===== src/rtl/fpu_spi_sched.sv =====
// SCLK-domain SPI command scheduler for the FPU core: deserializes 66-bit
// command frames into a FIFO and returns buffered core results on MISO.
module fpu_spi_sched #(
   parameter int CMD_DEPTH = 4,
   parameter int RES_DEPTH = 2
) (
   input  logic                       SCLK,
   input  logic                       rst,
   input  logic                       cs_n,
   input  logic                       mosi,
   output logic                       miso,
   output logic                       cmd_valid,
   output logic [1:0]                 cmd_op,
   output logic [31:0]                cmd_a,
   output logic [31:0]                cmd_b,
   input  logic                       cmd_ready,
   input  logic                       res_valid,
   input  logic [31:0]                res_data,
   input  logic                       res_err,
   output logic                       res_ready,
   output logic [$clog2(CMD_DEPTH):0] cmd_count,
   output logic                       overflow
);
   localparam int CW = $clog2(CMD_DEPTH);
   localparam int RW = $clog2(RES_DEPTH);
   localparam logic [CW:0] CMD_FULL  = (CW+1)'(CMD_DEPTH);
   localparam logic [RW:0] RES_FULL  = (RW+1)'(RES_DEPTH);
   localparam logic [6:0]  LAST_BIT  = 7'd65;
   localparam logic [6:0]  RESP_LAST = 7'd34;
   localparam logic [6:0]  RESP_LEN  = 7'd35;

   logic [6:0]    bit_cnt_r;
   logic [64:0]   rx_shift_r;

   logic [65:0]   cmd_mem_r [CMD_DEPTH];
   logic [CW-1:0] cmd_wr_ptr_r;
   logic [CW-1:0] cmd_rd_ptr_r;
   logic [CW:0]   cmd_count_r;
   logic [CW:0]   cmd_count_nxt_s;
   logic          cmd_valid_r;

   logic [32:0]   res_mem_r [RES_DEPTH];
   logic [RW-1:0] res_wr_ptr_r;
   logic [RW-1:0] res_rd_ptr_r;
   logic [RW:0]   res_count_r;
   logic [RW:0]   res_count_nxt_s;
   logic          res_ready_r;

   logic [34:0]   tx_shift_r;
   logic          tx_present_r;
   logic          tx_ovf_r;
   logic          overflow_r;
   logic          overflow_nxt_s;

   logic          frame_done_s;
   logic          cmd_full_s;
   logic          cmd_pop_s;
   logic          cmd_push_s;
   logic          drop_s;
   logic [65:0]   frame_word_s;
   logic [65:0]   cmd_head_s;
   logic          res_empty_s;
   logic          res_push_s;
   logic          res_pop_s;
   logic [32:0]   res_head_s;
   logic          commit_s;
   logic          tx_load_s;
   logic [34:0]   response_s;

   assign frame_done_s = ~cs_n & (bit_cnt_r == LAST_BIT);
   assign frame_word_s = {rx_shift_r, mosi};
   assign cmd_full_s   = (cmd_count_r == CMD_FULL);
   assign cmd_pop_s    = cmd_valid_r & cmd_ready;
   // A pop on the completion edge frees the slot the new frame needs.
   assign cmd_push_s   = frame_done_s & (~cmd_full_s | cmd_pop_s);
   assign drop_s       = frame_done_s & cmd_full_s & ~cmd_pop_s;
   assign cmd_head_s   = cmd_mem_r[cmd_rd_ptr_r];

   assign res_empty_s  = (res_count_r == (RW+1)'(0));
   assign res_push_s   = res_valid & res_ready_r;
   assign res_head_s   = res_empty_s ? 33'd0 : res_mem_r[res_rd_ptr_r];
   assign commit_s     = ~cs_n & (bit_cnt_r == RESP_LAST);
   assign res_pop_s    = commit_s & tx_present_r;
   assign tx_load_s    = cs_n | (bit_cnt_r == LAST_BIT);
   assign response_s   = {~res_empty_s, overflow_r, res_head_s};

   assign miso      = tx_shift_r[34];
   assign cmd_valid = cmd_valid_r;
   assign cmd_op    = cmd_head_s[65:64];
   assign cmd_a     = cmd_head_s[63:32];
   assign cmd_b     = cmd_head_s[31:0];
   assign res_ready = res_ready_r;
   assign cmd_count = cmd_count_r;
   assign overflow  = overflow_r;

   // Occupancy and sticky-overflow next-state
   always_comb begin
      cmd_count_nxt_s = cmd_count_r;
      res_count_nxt_s = res_count_r;
      overflow_nxt_s  = overflow_r;
      case ({cmd_push_s, cmd_pop_s})
         2'b10:   cmd_count_nxt_s = cmd_count_r + (CW+1)'(1);
         2'b01:   cmd_count_nxt_s = cmd_count_r - (CW+1)'(1);
         default: cmd_count_nxt_s = cmd_count_r;
      endcase
      case ({res_push_s, res_pop_s})
         2'b10:   res_count_nxt_s = res_count_r + (RW+1)'(1);
         2'b01:   res_count_nxt_s = res_count_r - (RW+1)'(1);
         default: res_count_nxt_s = res_count_r;
      endcase
      // A fresh drop outranks the clear from a delivered ovf bit.
      if (drop_s) begin
         overflow_nxt_s = 1'b1;
      end else if (commit_s && tx_ovf_r) begin
         overflow_nxt_s = 1'b0;
      end else begin
         overflow_nxt_s = overflow_r;
      end
   end

   // Frame deserializer and bit counter
   always_ff @(posedge SCLK or posedge rst) begin
      if (rst) begin
         bit_cnt_r  <= 7'd0;
         rx_shift_r <= 65'd0;
      end else if (cs_n) begin
         bit_cnt_r  <= 7'd0;
      end else begin
         rx_shift_r <= {rx_shift_r[63:0], mosi};
         bit_cnt_r  <= (bit_cnt_r == LAST_BIT) ? 7'd0 : bit_cnt_r + 7'd1;
      end
   end

   // Command FIFO
   always_ff @(posedge SCLK or posedge rst) begin
      if (rst) begin
         for (int i = 0; i < CMD_DEPTH; i++) cmd_mem_r[i] <= 66'd0;
         cmd_wr_ptr_r <= CW'(0);
         cmd_rd_ptr_r <= CW'(0);
         cmd_count_r  <= (CW+1)'(0);
         cmd_valid_r  <= 1'b0;
      end else begin
         if (cmd_push_s) begin
            cmd_mem_r[cmd_wr_ptr_r] <= frame_word_s;
            cmd_wr_ptr_r            <= cmd_wr_ptr_r + CW'(1);
         end
         if (cmd_pop_s) cmd_rd_ptr_r <= cmd_rd_ptr_r + CW'(1);
         cmd_count_r <= cmd_count_nxt_s;
         cmd_valid_r <= (cmd_count_nxt_s != (CW+1)'(0));
      end
   end

   // Result FIFO
   always_ff @(posedge SCLK or posedge rst) begin
      if (rst) begin
         for (int i = 0; i < RES_DEPTH; i++) res_mem_r[i] <= 33'd0;
         res_wr_ptr_r <= RW'(0);
         res_rd_ptr_r <= RW'(0);
         res_count_r  <= (RW+1)'(0);
         res_ready_r  <= 1'b1;
      end else begin
         if (res_push_s) begin
            res_mem_r[res_wr_ptr_r] <= {res_err, res_data};
            res_wr_ptr_r            <= res_wr_ptr_r + RW'(1);
         end
         if (res_pop_s) res_rd_ptr_r <= res_rd_ptr_r + RW'(1);
         res_count_r <= res_count_nxt_s;
         res_ready_r <= (res_count_nxt_s != RES_FULL);
      end
   end

   // Response shifter; remembers the loaded present/ovf bits for the commit edge
   always_ff @(posedge SCLK or posedge rst) begin
      if (rst) begin
         tx_shift_r   <= 35'd0;
         tx_present_r <= 1'b0;
         tx_ovf_r     <= 1'b0;
         overflow_r   <= 1'b0;
      end else begin
         overflow_r <= overflow_nxt_s;
         if (tx_load_s) begin
            tx_shift_r   <= response_s;
            tx_present_r <= response_s[34];
            tx_ovf_r     <= response_s[33];
         end else if (bit_cnt_r < RESP_LEN) begin
            tx_shift_r   <= {tx_shift_r[33:0], 1'b0};
         end
      end
   end

endmodule


===== config.mk =====
export PLATFORM = asap7
export DESIGN_NAME = fpu_spi_sched
export DESIGN_NICKNAME = d
export VERILOG_FILES = /design/src/rtl/fpu_spi_sched.sv
export SDC_FILE = /design/constraint.sdc
export NUM_CORES = 1
export LEC_CHECK = 0
export BUFFER_PORTS_ARGS = -buffer_cell BUFx2_ASAP7_75t_R
export CAP_MARGIN = 10
export CORE_MARGIN = 3
export CORE_UTILIZATION = 60
export CORNER = WC
export CTS_CLUSTER_SIZE = 28
export DETAILED_ROUTE_END_ITERATION = 10
export PLACE_DENSITY = 0.8
export SETUP_SLACK_MARGIN = 5.0
export SYNTH_ARGS = -nofsm -noshare
export SYNTH_HDL_FRONTEND = slang
export SYNTH_SLANG_ARGS = --single-unit

===== constraint.sdc =====
# times in ps, capacitances in fF
create_clock -name SCLK -period 7510 [get_ports SCLK]
set_input_delay 751 -clock SCLK [delete_from_list [all_inputs] [get_ports SCLK]]
set_output_delay 751 -clock SCLK [all_outputs]
set_load 1 [all_outputs]

==> out/metrics.csv, run 1 <==
metric,value,unit
status,finished clean,
arrival,907,ps
synth_cells,2236,
ys_top_cells_by_area,"DFFASRHQNx1, OA21x2, NAND2x1, AO21x1, INVx1",
cp_common_cell,BUFx5,
overflow,0,
clkSlewWorstSetupHoldPaths,24,ps
drt_iter0_markers,655,
rows,85,
holdPathStages,1,
r2r_cells,6,
synth_cell_types,37,
final-seq-area,172,um^2
critPathRequiredTime,6759,ps
hold_end,tx_shift_r[5],
hold_buffers,0,
fin_crit,1658,ps
clock-sinks,453,
cts_resized,0,
worst-setup-path-type,register to output port,
synth_fa_ha_area_share,0,%
setup_violations,0,
track_usage,8.24,%
worstHoldPathType,register to register,
finalNetCount,2736,
die_w,29.4,um
routed_wl,6030,um
yosysSeqAreaShare,52.1,%
io_buffers,111,
multiInputGateArea,133,um^2
wirelength_m2,2170,um
worst-slew-pin-transition,281,ps
ys_warn_count,1,
wl_m3,3100,um
crit_path_top_delay_cell,DFFASRHQNx1,
setup.worst_path.end_class,output port,
synth-xor-area-share,0.681,%
yosysTopAreaCell,DFFASRHQNx1,
cts_tree,done,
globalplace.congestion,0.550,
cellLeakagePower,3540,nW
drc,0,
grt_pass1_wl,9760,um
syn_avg_cell_area,0.147,um^2
synth-async-reset-ratio,100,%
clock_path_buffers,3,
power_density,486,nW/um^2
grt_max_degree,86,
syn_to_final_growth,9.78,%
grt_pass1_vias,19000,
crit_path_max_incr_delay,147,ps
insertedDiodeCount,0,
synthTopCellsByCount,"NAND2x1, DFFASRHQNx1, OA21x2",
rr_startpoint,bit_cnt_r[0],
crit_path_cell_trace,BUFx5 -> BUFx5 -> BUFx5 -> NOR2x1 -> AO21x1 -> AO21x1 -> BUFx2,
yosys_register_bits,453,
coreArea,537,um^2
worstPathMaxFanout,76,
syn_area,330,um^2
clock_skew,14.0,ps
start_util,61.4,%
slew_violations,0,
setup_tns,0,ps
ant_nets,0,
post-route-period-util,22.1,%
rsz0062_at_grt,false,
ir_drop,0.241,mV
routed-via-count,20700,
cts_setup_buffers,0,
clock.fmax,0.603,GHz
wire_per_inst,2.09,um
synth_compound_area_share,23.2,%
io_pins,112,
r2r_setup_slack,6702,ps
die_h,29.4,um
synth_comb_area_leader,compound AO/OA/AOI/OAI gates,
reg2reg_to,cmd_mem_r[177],
timing.slew.headroom,12.2,%
finalHoldViolCount,0,
post-dp-hpwl,3870,um
die_area,867,um^2
m4_length,634,um
drive_above_1_share,26.6,%
cts.htree.levels,1,
start_kind,register,
dr.pass1.iters,6,
cap_viol_max_count,0,
fillers,2723,
synth_top_area_share,52.1,%
clock_latency,137,ps
cts-buffers-inserted,25,
root_buffer,BUFx8,
hold_slack,82.8,ps
ys.flop_type,DFFASRHQNx1,
hold_start,tx_shift_r[5],
yosys.area_share.simple,16.5,%
yosysMostFrequentCell,NAND2x1,
vias_per_cell,7.19,
routing by layer:
layer  part of all wire (%)  vias to the layer above  GRT usage, %
M4                       11                      119          1.90
M1                        -                     7688             -
M6                        0                        0             0
M3                       51                     1214          17.6
M7                        0                        -             0
M5                      2.1                        0          1.18
M2                       36                    11700          19.3
worst max-delay path, delay by kind of cell (launching register included):
family | cells | cell delay [ps]
buffers and inverters | 4 | 417
and+or+nand+nor | 1 | 53
DFF | 1 | 147
AOI/OAI and AO/OA | 2 | 72
flip-flops by register name (all words and copies together) (netlist names), 2 cells and up:
name	flops
bit_cnt_r	7
cmd_count	3
cmd_mem_r	264
cmd_rd_ptr_r	2
cmd_wr_ptr_r	2
res_count_r	2
res_mem_r	66
rx_shift_r	65
tx_shift_r	35
worst max-delay path by stage:
stage	from	to	slack (ps)	cells after the start
floorplan	rst	res_ready	4018	1
CTS	cmd_rd_ptr_r[0]	cmd_a[7]	5877	7
detailed placement	cmd_rd_ptr_r[0]	cmd_a[7]	6024	7
global route	cmd_rd_ptr_r[0]	cmd_a[9]	5821	7
finish	cmd_rd_ptr_r[0]	cmd_a[11]	5852	7
global placement	cmd_rd_ptr_r[0]	cmd_a[11]	6040	7
power breakdown:
| part | internal (mW) | switching, mW |
|---|---|---|
| combinational | 0.0327 | 0.0326 |
| clock | 0.0206 | 0.0189 |
| sequential | 0.0619 | 0.00551 |
| total | 0.115 | 0.0570 |
area by class of cell:
type,count,share of cell area (%)
clock inverters,9,0.206
repair buffers,143,3.12
flip-flops and latches,453,47.5
clock buffers,36,2.57
multi-input cells,1375,36.8
well taps,170,1.37
inverters,246,3.00
tie cells,453,5.48
placed cells by master, fill, tap and decap left out, types with 12 or more instances in the layout:
master / count
NAND2x1: 463
DFFASRHQNx1: 453
TIEHIx1: 453
OA21x2: 422
INVx1: 243
AO21x1: 199
BUFx2: 121
NOR2x1: 102
OA211x2: 67
AOI22x1: 31
BUFx16f: 22
AND2x2: 16
XNOR2x2: 13
BUFx5: 13
AOI21x1: 12
through the flow:
| stage | util, % | total power [mW] | cells | area (um^2) | worst slack, ps |
|---|---|---|---|---|---|
| after detailed placement | 65.6 | 0.138 | 2840 | 352 | 6024 |
| after global routing | 67.4 | 0.182 | 2885 | 362 | 5821 |
| final | 67.4 | 0.176 | 2885 | 362 | 5852 |
| after global placement | 65.6 | 0.137 | 2840 | 352 | 6040 |
| after floorplan | - | 0.128 | 2688 | 349 | 4018 |
| after CTS | 67.4 | 0.177 | 2885 | 362 | 5877 |
logic make-up after synthesis:
| kind of cell | Yosys count |
|---|---|
| compound gates | 746 |
| buf+inv | 407 |
| other cells | 1 |
| simple gates | 615 |
| flops | 453 |
| xor+xnor | 14 |
No activity file was read; power rests on OpenSTA's default activity.
==> run 2, diff against run 1 <==
Settings changed: CORE_UTILIZATION 60 to 56, PLACE_DENSITY 0.8 to 0.79.
Clock period 7510 ps to 1370 ps, I/O delays scaled along.
==> run 2 against run 1 <==
Combinational power grew to 5.4 times the previous value. Cell count is 0.10% higher. Worst hold slack worse by 48 ps. Highest routed layer unchanged.
==> out/metrics.csv, run 2 (synthesis results as in run 1) <==
metric,value,unit,change
place_inst,2845,,was 2840
ant_nets,0,,unchanged
routed_wl,6020,um,was 6030 um
clock.fmax,1.20,GHz,
status,finished clean,,unchanged
grt_pass1_wl,9730,um,was 9760 um
io_pins,112,,unchanged
insertedDiodeCount,0,,unchanged
cts.htree.levels,1,,unchanged
grt_max_degree,100,,was 86
start_kind,register,,unchanged
coreArea,575,um^2,was 537 um^2
clkSlewWorstSetupHoldPaths,24,ps,about the same
worst-setup-path-type,register to output port,,unchanged
timing.slew.headroom,4.48,%,was 12.2%
globalplace.congestion,0.549,,was 0.550
dr.pass1.iters,4,,was 6
worstHoldPathType,input pin to register,,was register to register
die_h,30.3,um,was 29.4 um
drt_iter0_markers,520,,was 655
cts_tree,done,,unchanged
routed-via-count,20600,,was 20.7k
fin_crit,833,ps,
placed_area,352,um^2,about the same
setup_violations,0,,unchanged
grt_pass1_vias,18700,,was 19.0k
p_total,942,uW,was 176 uW
clock_path_buffers,3,,unchanged
die_w,30.3,um,was 29.4 um
largest-register,cmd_mem_r,,unchanged
worstPathMaxFanout,70,,was 76
setup_tns,0,ps,unchanged
finalNonFillerCells,2888,,was 2885
critPathRequiredTime,1233,ps,was 6759 ps
largest_register_ffs,264,,unchanged
drive_above_1_share,26.5,%,was 26.6%
worst-slew-pin-transition,306,ps,was 281 ps
fin_ws,537,ps,was 5852 ps
layout_commonest_cell,NAND2x1,,unchanged
start_util,57.3,%,was 61.4%
wire_per_inst,2.08,um,was 2.09 um
hold_buffers,0,,unchanged
setup.worst_path.end_class,output port,,unchanged
rsz0062_at_grt,false,,unchanged
die_area,916,um^2,was 867 um^2
power_density,2610,nW/um^2,was 486 nW/um^2
rows,88,,was 85
track_usage,7.72,%,was 8.24%
top_regs,"cmd_mem_r x264, res_mem_r x66, rx_shift_r x65",,unchanged
syn_to_final_growth,9.62,%,was 9.78%
cap_viol_max_count,0,,unchanged
wl_m3,3050,um,was 3100 um
post-route-period-util,60.8,%,
finalNetCount,2735,,was 2736
finalHoldViolCount,0,,unchanged
post-dp-hpwl,3810,um,was 3870 um
cts_setup_buffers,0,,unchanged
cts_resized,0,,unchanged
drc,0,,unchanged
vias_per_cell,7.13,,was 7.19
overflow,0,,unchanged
m4_length,619,um,was 634 um
arrival,696,ps,was 907 ps
io_buffers,111,,unchanged
clock-sinks,453,,unchanged
slew_violations,0,,unchanged
final_area,361,um^2,was 362 um^2
ir_drop,1.52,mV,was 0.241 mV
clock_skew,14.9,ps,was 14.0 ps
wirelength_m2,2220,um,was 2170 um
mostFrequentLayoutCells,"NAND2x1, DFFASRHQNx1, TIEHIx1, OA21x2, INVx1",,unchanged
dp_slack,593,ps,was 6024 ps
cts-buffers-inserted,25,,unchanged
root_buffer,BUFx8,,unchanged
cellLeakagePower,3530,nW,was 3540 nW
clock_latency,138,ps,was 137 ps
## run 2: changes by cell type in the layout (fill, tap and decap cells not counted)
| cell | previous run | this run |
|---|---|---|
| BUFx6f | 2 | 4 |
| INVx5 | 2 | 6 |
| BUFx5 | 13 | 9 |
| BUFx2 | 121 | 122 |
| BUFx8 | 8 | 4 |
| BUFx10 | 3 | 1 |
| INVx3 | 6 | 5 |
| INVx11 | 0 | 1 |
## run 2: area by class of cell
cell class / instances / area [um^2]
Clock buffer: 30 / 8.18
Clock inverter: 13 / 1.17
Fill cell: 2870 / 214
Inverter: 246 / 10.9
Multi-Input combinational cell: 1375 / 133
Sequential cell: 453 / 172
Tap cell: 176 / 5.13
Tie cell: 453 / 19.8
Timing Repair Buffer: 142 / 11.2
## run 2: routing by layer
metal,up-vias,share of wire (%),GRT usage [%]
M4,100,10,1.74
M2,11700,37,18.7
M6,0,0,0
M1,7684,-,-
M3,1129,51,16.0
M5,0,2.1,1.05
M7,-,0,0
## run 2: critical path, cell delays in order, from the launching register on
cell and delay [ps]:
DFFASRHQNx1 112, BUFx5 112, BUFx3 134, NOR2x1 53
AO21x1 42, AO21x1 38, BUFx2 35
## run 2: path summary, 6_finish.rpt
path                            startpoint  slack (ps)  depth (start not counted)             end
setup / recovery           cmd_rd_ptr_r[0]         537                          6       cmd_a[28]
hold / removal                 res_data[7]          35                          2   res_mem_r[40]
setup reg to reg              bit_cnt_r[0]         561                          7    cmd_mem_r[0]
hold reg to reg             tx_shift_r[27]          83                          1  tx_shift_r[27]
max in group asynchronous              rst         936                          4   cmd_mem_r[43]
min in group asynchronous              rst          36                          2  cmd_mem_r[201]
## run 2: stage by stage
stage | utilization [%] | hold WS, ps
after global placement | 61.2 | 82.7
final | 62.9 | 34.7
after detailed placement | 61.2 | 82.7
after floorplan | - | 77.7
after CTS | 62.9 | 27.7
after global routing | 62.9 | 26.0
## run 2: power breakdown
group	switching (mW)	leakage [nW]	internal [mW]
Clock	0.104	195	0.102
Sequential	0.0296	1310	0.340
Combinational	0.183	2020	0.180
==> run 3, diff against run 2 <==
Clock period 1370 ps to 715 ps, I/O delays scaled along.
==> run 3 against run 2 <==
Power increased by 96%. First-iteration DRC count is 7.9% higher. Setup slack worse by 490 ps. Final area up 2.5%. Non-clock buffer count increased by 86. Clock-buffer cell count increased by 7. Core utilization rose by 1.6 points. Global-route usage grew 0.11 points. Sequential power rose by 92%. Routed wire length increased by 0.80%. Combinational power increased by 92%. Critical path type unchanged.
==> out/metrics.csv, run 3 (synthesis results as in run 1) <==
metric,value,unit,change
cts.htree.levels,1,,unchanged
place_inst,2859,,was 2845
status,finished clean,,unchanged
clock_skew,15.6,ps,was 14.9 ps
syn_to_final_growth,12.4,%,was 9.62%
post-route-period-util,92.8,%,
r2r_cells,5,,was 7
start_kind,register,,unchanged
clock_path_buffers,3,,unchanged
rsz0062_at_grt,false,,unchanged
overflow,0,,unchanged
fin_crit,663,ps,
worstHoldPathType,input pin to asynchronous set/reset pin,,was input pin to register
ant_nets,0,,unchanged
grt_pass1_wl,10000,um,was 9730 um
clock.fmax,1.51,GHz,
wire_per_inst,2.04,um,was 2.08 um
setup_tns,0,ps,unchanged
rows,88,,unchanged
mostFrequentLayoutCells,"NAND2x1, DFFASRHQNx1, TIEHIx1, OA21x2, INVx1",,unchanged
clock_latency,138,ps,about the same
drt_iter0_markers,561,,was 520
dr.pass1.iters,4,,unchanged
worst-slew-pin-transition,285,ps,was 306 ps
cellLeakagePower,3690,nW,was 3530 nW
die_h,30.3,um,unchanged
slew_violations,0,,unchanged
cts-buffers-inserted,26,,was 25
p_total,1.84,mW,was 942 uW
largest-register,cmd_mem_r,,unchanged
fillers,2827,,was 2870
rr_startpoint,bit_cnt_r[0],,unchanged
final_area,370,um^2,was 361 um^2
critPathRequiredTime,644,ps,was 1233 ps
reg2reg_to,cmd_mem_r[23],,was cmd_mem_r[0]
power_density,4980,nW/um^2,was 2610 nW/um^2
finalHoldViolCount,0,,unchanged
finalNetCount,2822,,was 2735
die_area,916,um^2,unchanged
clkSlewWorstSetupHoldPaths,26,ps,was 24 ps
hold_slack,8.60,ps,was 34.7 ps
layout_commonest_cell,NAND2x1,,unchanged
insertedDiodeCount,0,,unchanged
cts_tree,done,,unchanged
cp-startpoint,cmd_rd_ptr_r[0],,unchanged
grt_pass1_vias,19400,,was 18.7k
drive_above_1_share,28.9,%,was 26.5%
top_regs,"cmd_mem_r x264, res_mem_r x66, rx_shift_r x65",,unchanged
routed_wl,6070,um,was 6020 um
track_usage,7.84,%,was 7.72%
finalNonFillerCells,2979,,was 2888
routed-via-count,21000,,was 20.6k
final_util,64.4,%,was 62.9%
fin_ws,51.5,ps,was 537 ps
setup_violations,0,,unchanged
worst-setup-path-type,register to output port,,unchanged
post-dp-hpwl,3920,um,was 3810 um
r2r_setup_slack,100,ps,was 561 ps
io_pins,112,,unchanged
cts_resized,0,,unchanged
clock-sinks,453,,unchanged
worstPathMaxFanout,94,,was 70
dp_slack,125,ps,was 593 ps
coreArea,575,um^2,unchanged
cap_viol_max_count,0,,unchanged
arrival,592,ps,was 696 ps
drc,0,,unchanged
ir_drop,2.28,mV,was 1.52 mV
root_buffer,BUFx8,,unchanged
start_util,57.3,%,unchanged
placed_area,354,um^2,was 352 um^2
io_buffers,111,,unchanged
grt_max_degree,95,,was 100
timing.slew.headroom,10.8,%,was 4.48%
die_w,30.3,um,unchanged
vias_per_cell,7.06,,was 7.13
setup.worst_path.end_class,output port,,unchanged
largest_register_ffs,264,,unchanged
globalplace.congestion,0.551,,was 0.549
-- run 3: power breakdown --
part,internal (mW),switching (mW)
registers,0.651,0.0573
logic,0.349,0.350
clock network,0.231,0.203
-- run 3: repair_timing --
action                                 CTS  global route
hold buffers                            71             1
endpoints found under the hold margin  148             1
setup buffers                            0             0
-- run 3: area by class of cell --
class	instances	area [um^2]	share of cell area, %
sequential	453	172	46.4
clock buffer	37	9.81	2.65
clock inverter	11	1.08	0.291
timing repair buffer	228	18.4	4.98
tap	176	5.13	1.39
tie	453	19.8	5.35
inverter	246	11.2	3.02
multi-input combinational	1375	133	36.0
-- run 3: layer usage --
layer  up-vias  GRT usage (%)  routed length (um)
M7           -              0                   0
M6           0              0                   0
M5           0          0.856                  99
M4         104           1.78                 636
M3        1137           16.8                3150
M2       11900           18.5                2180
M1        7862              -                   -
-- run 3: worst max path at each step --
stage / endpoint / slack (ps) / cells past startpoint
2_1_floorplan: res_ready / 88 / 1
3_3_place_gp: cmd_mem_r[36] / 140 / 5
3_5_place_dp: cmd_mem_r[21] / 125 / 5
4_1_cts: cmd_a[12] / 59 / 5
5_1_grt: cmd_a[4] / 25 / 5
6_report: cmd_a[7] / 52 / 5
-- run 3: worst max-delay path, cell delays in order (launching register included) --
cell         delay (ps)
DFFASRHQNx1         128
BUFx6f               94
NOR2x1               59
AO21x1               43
AO21x1               33
BUFx2                32
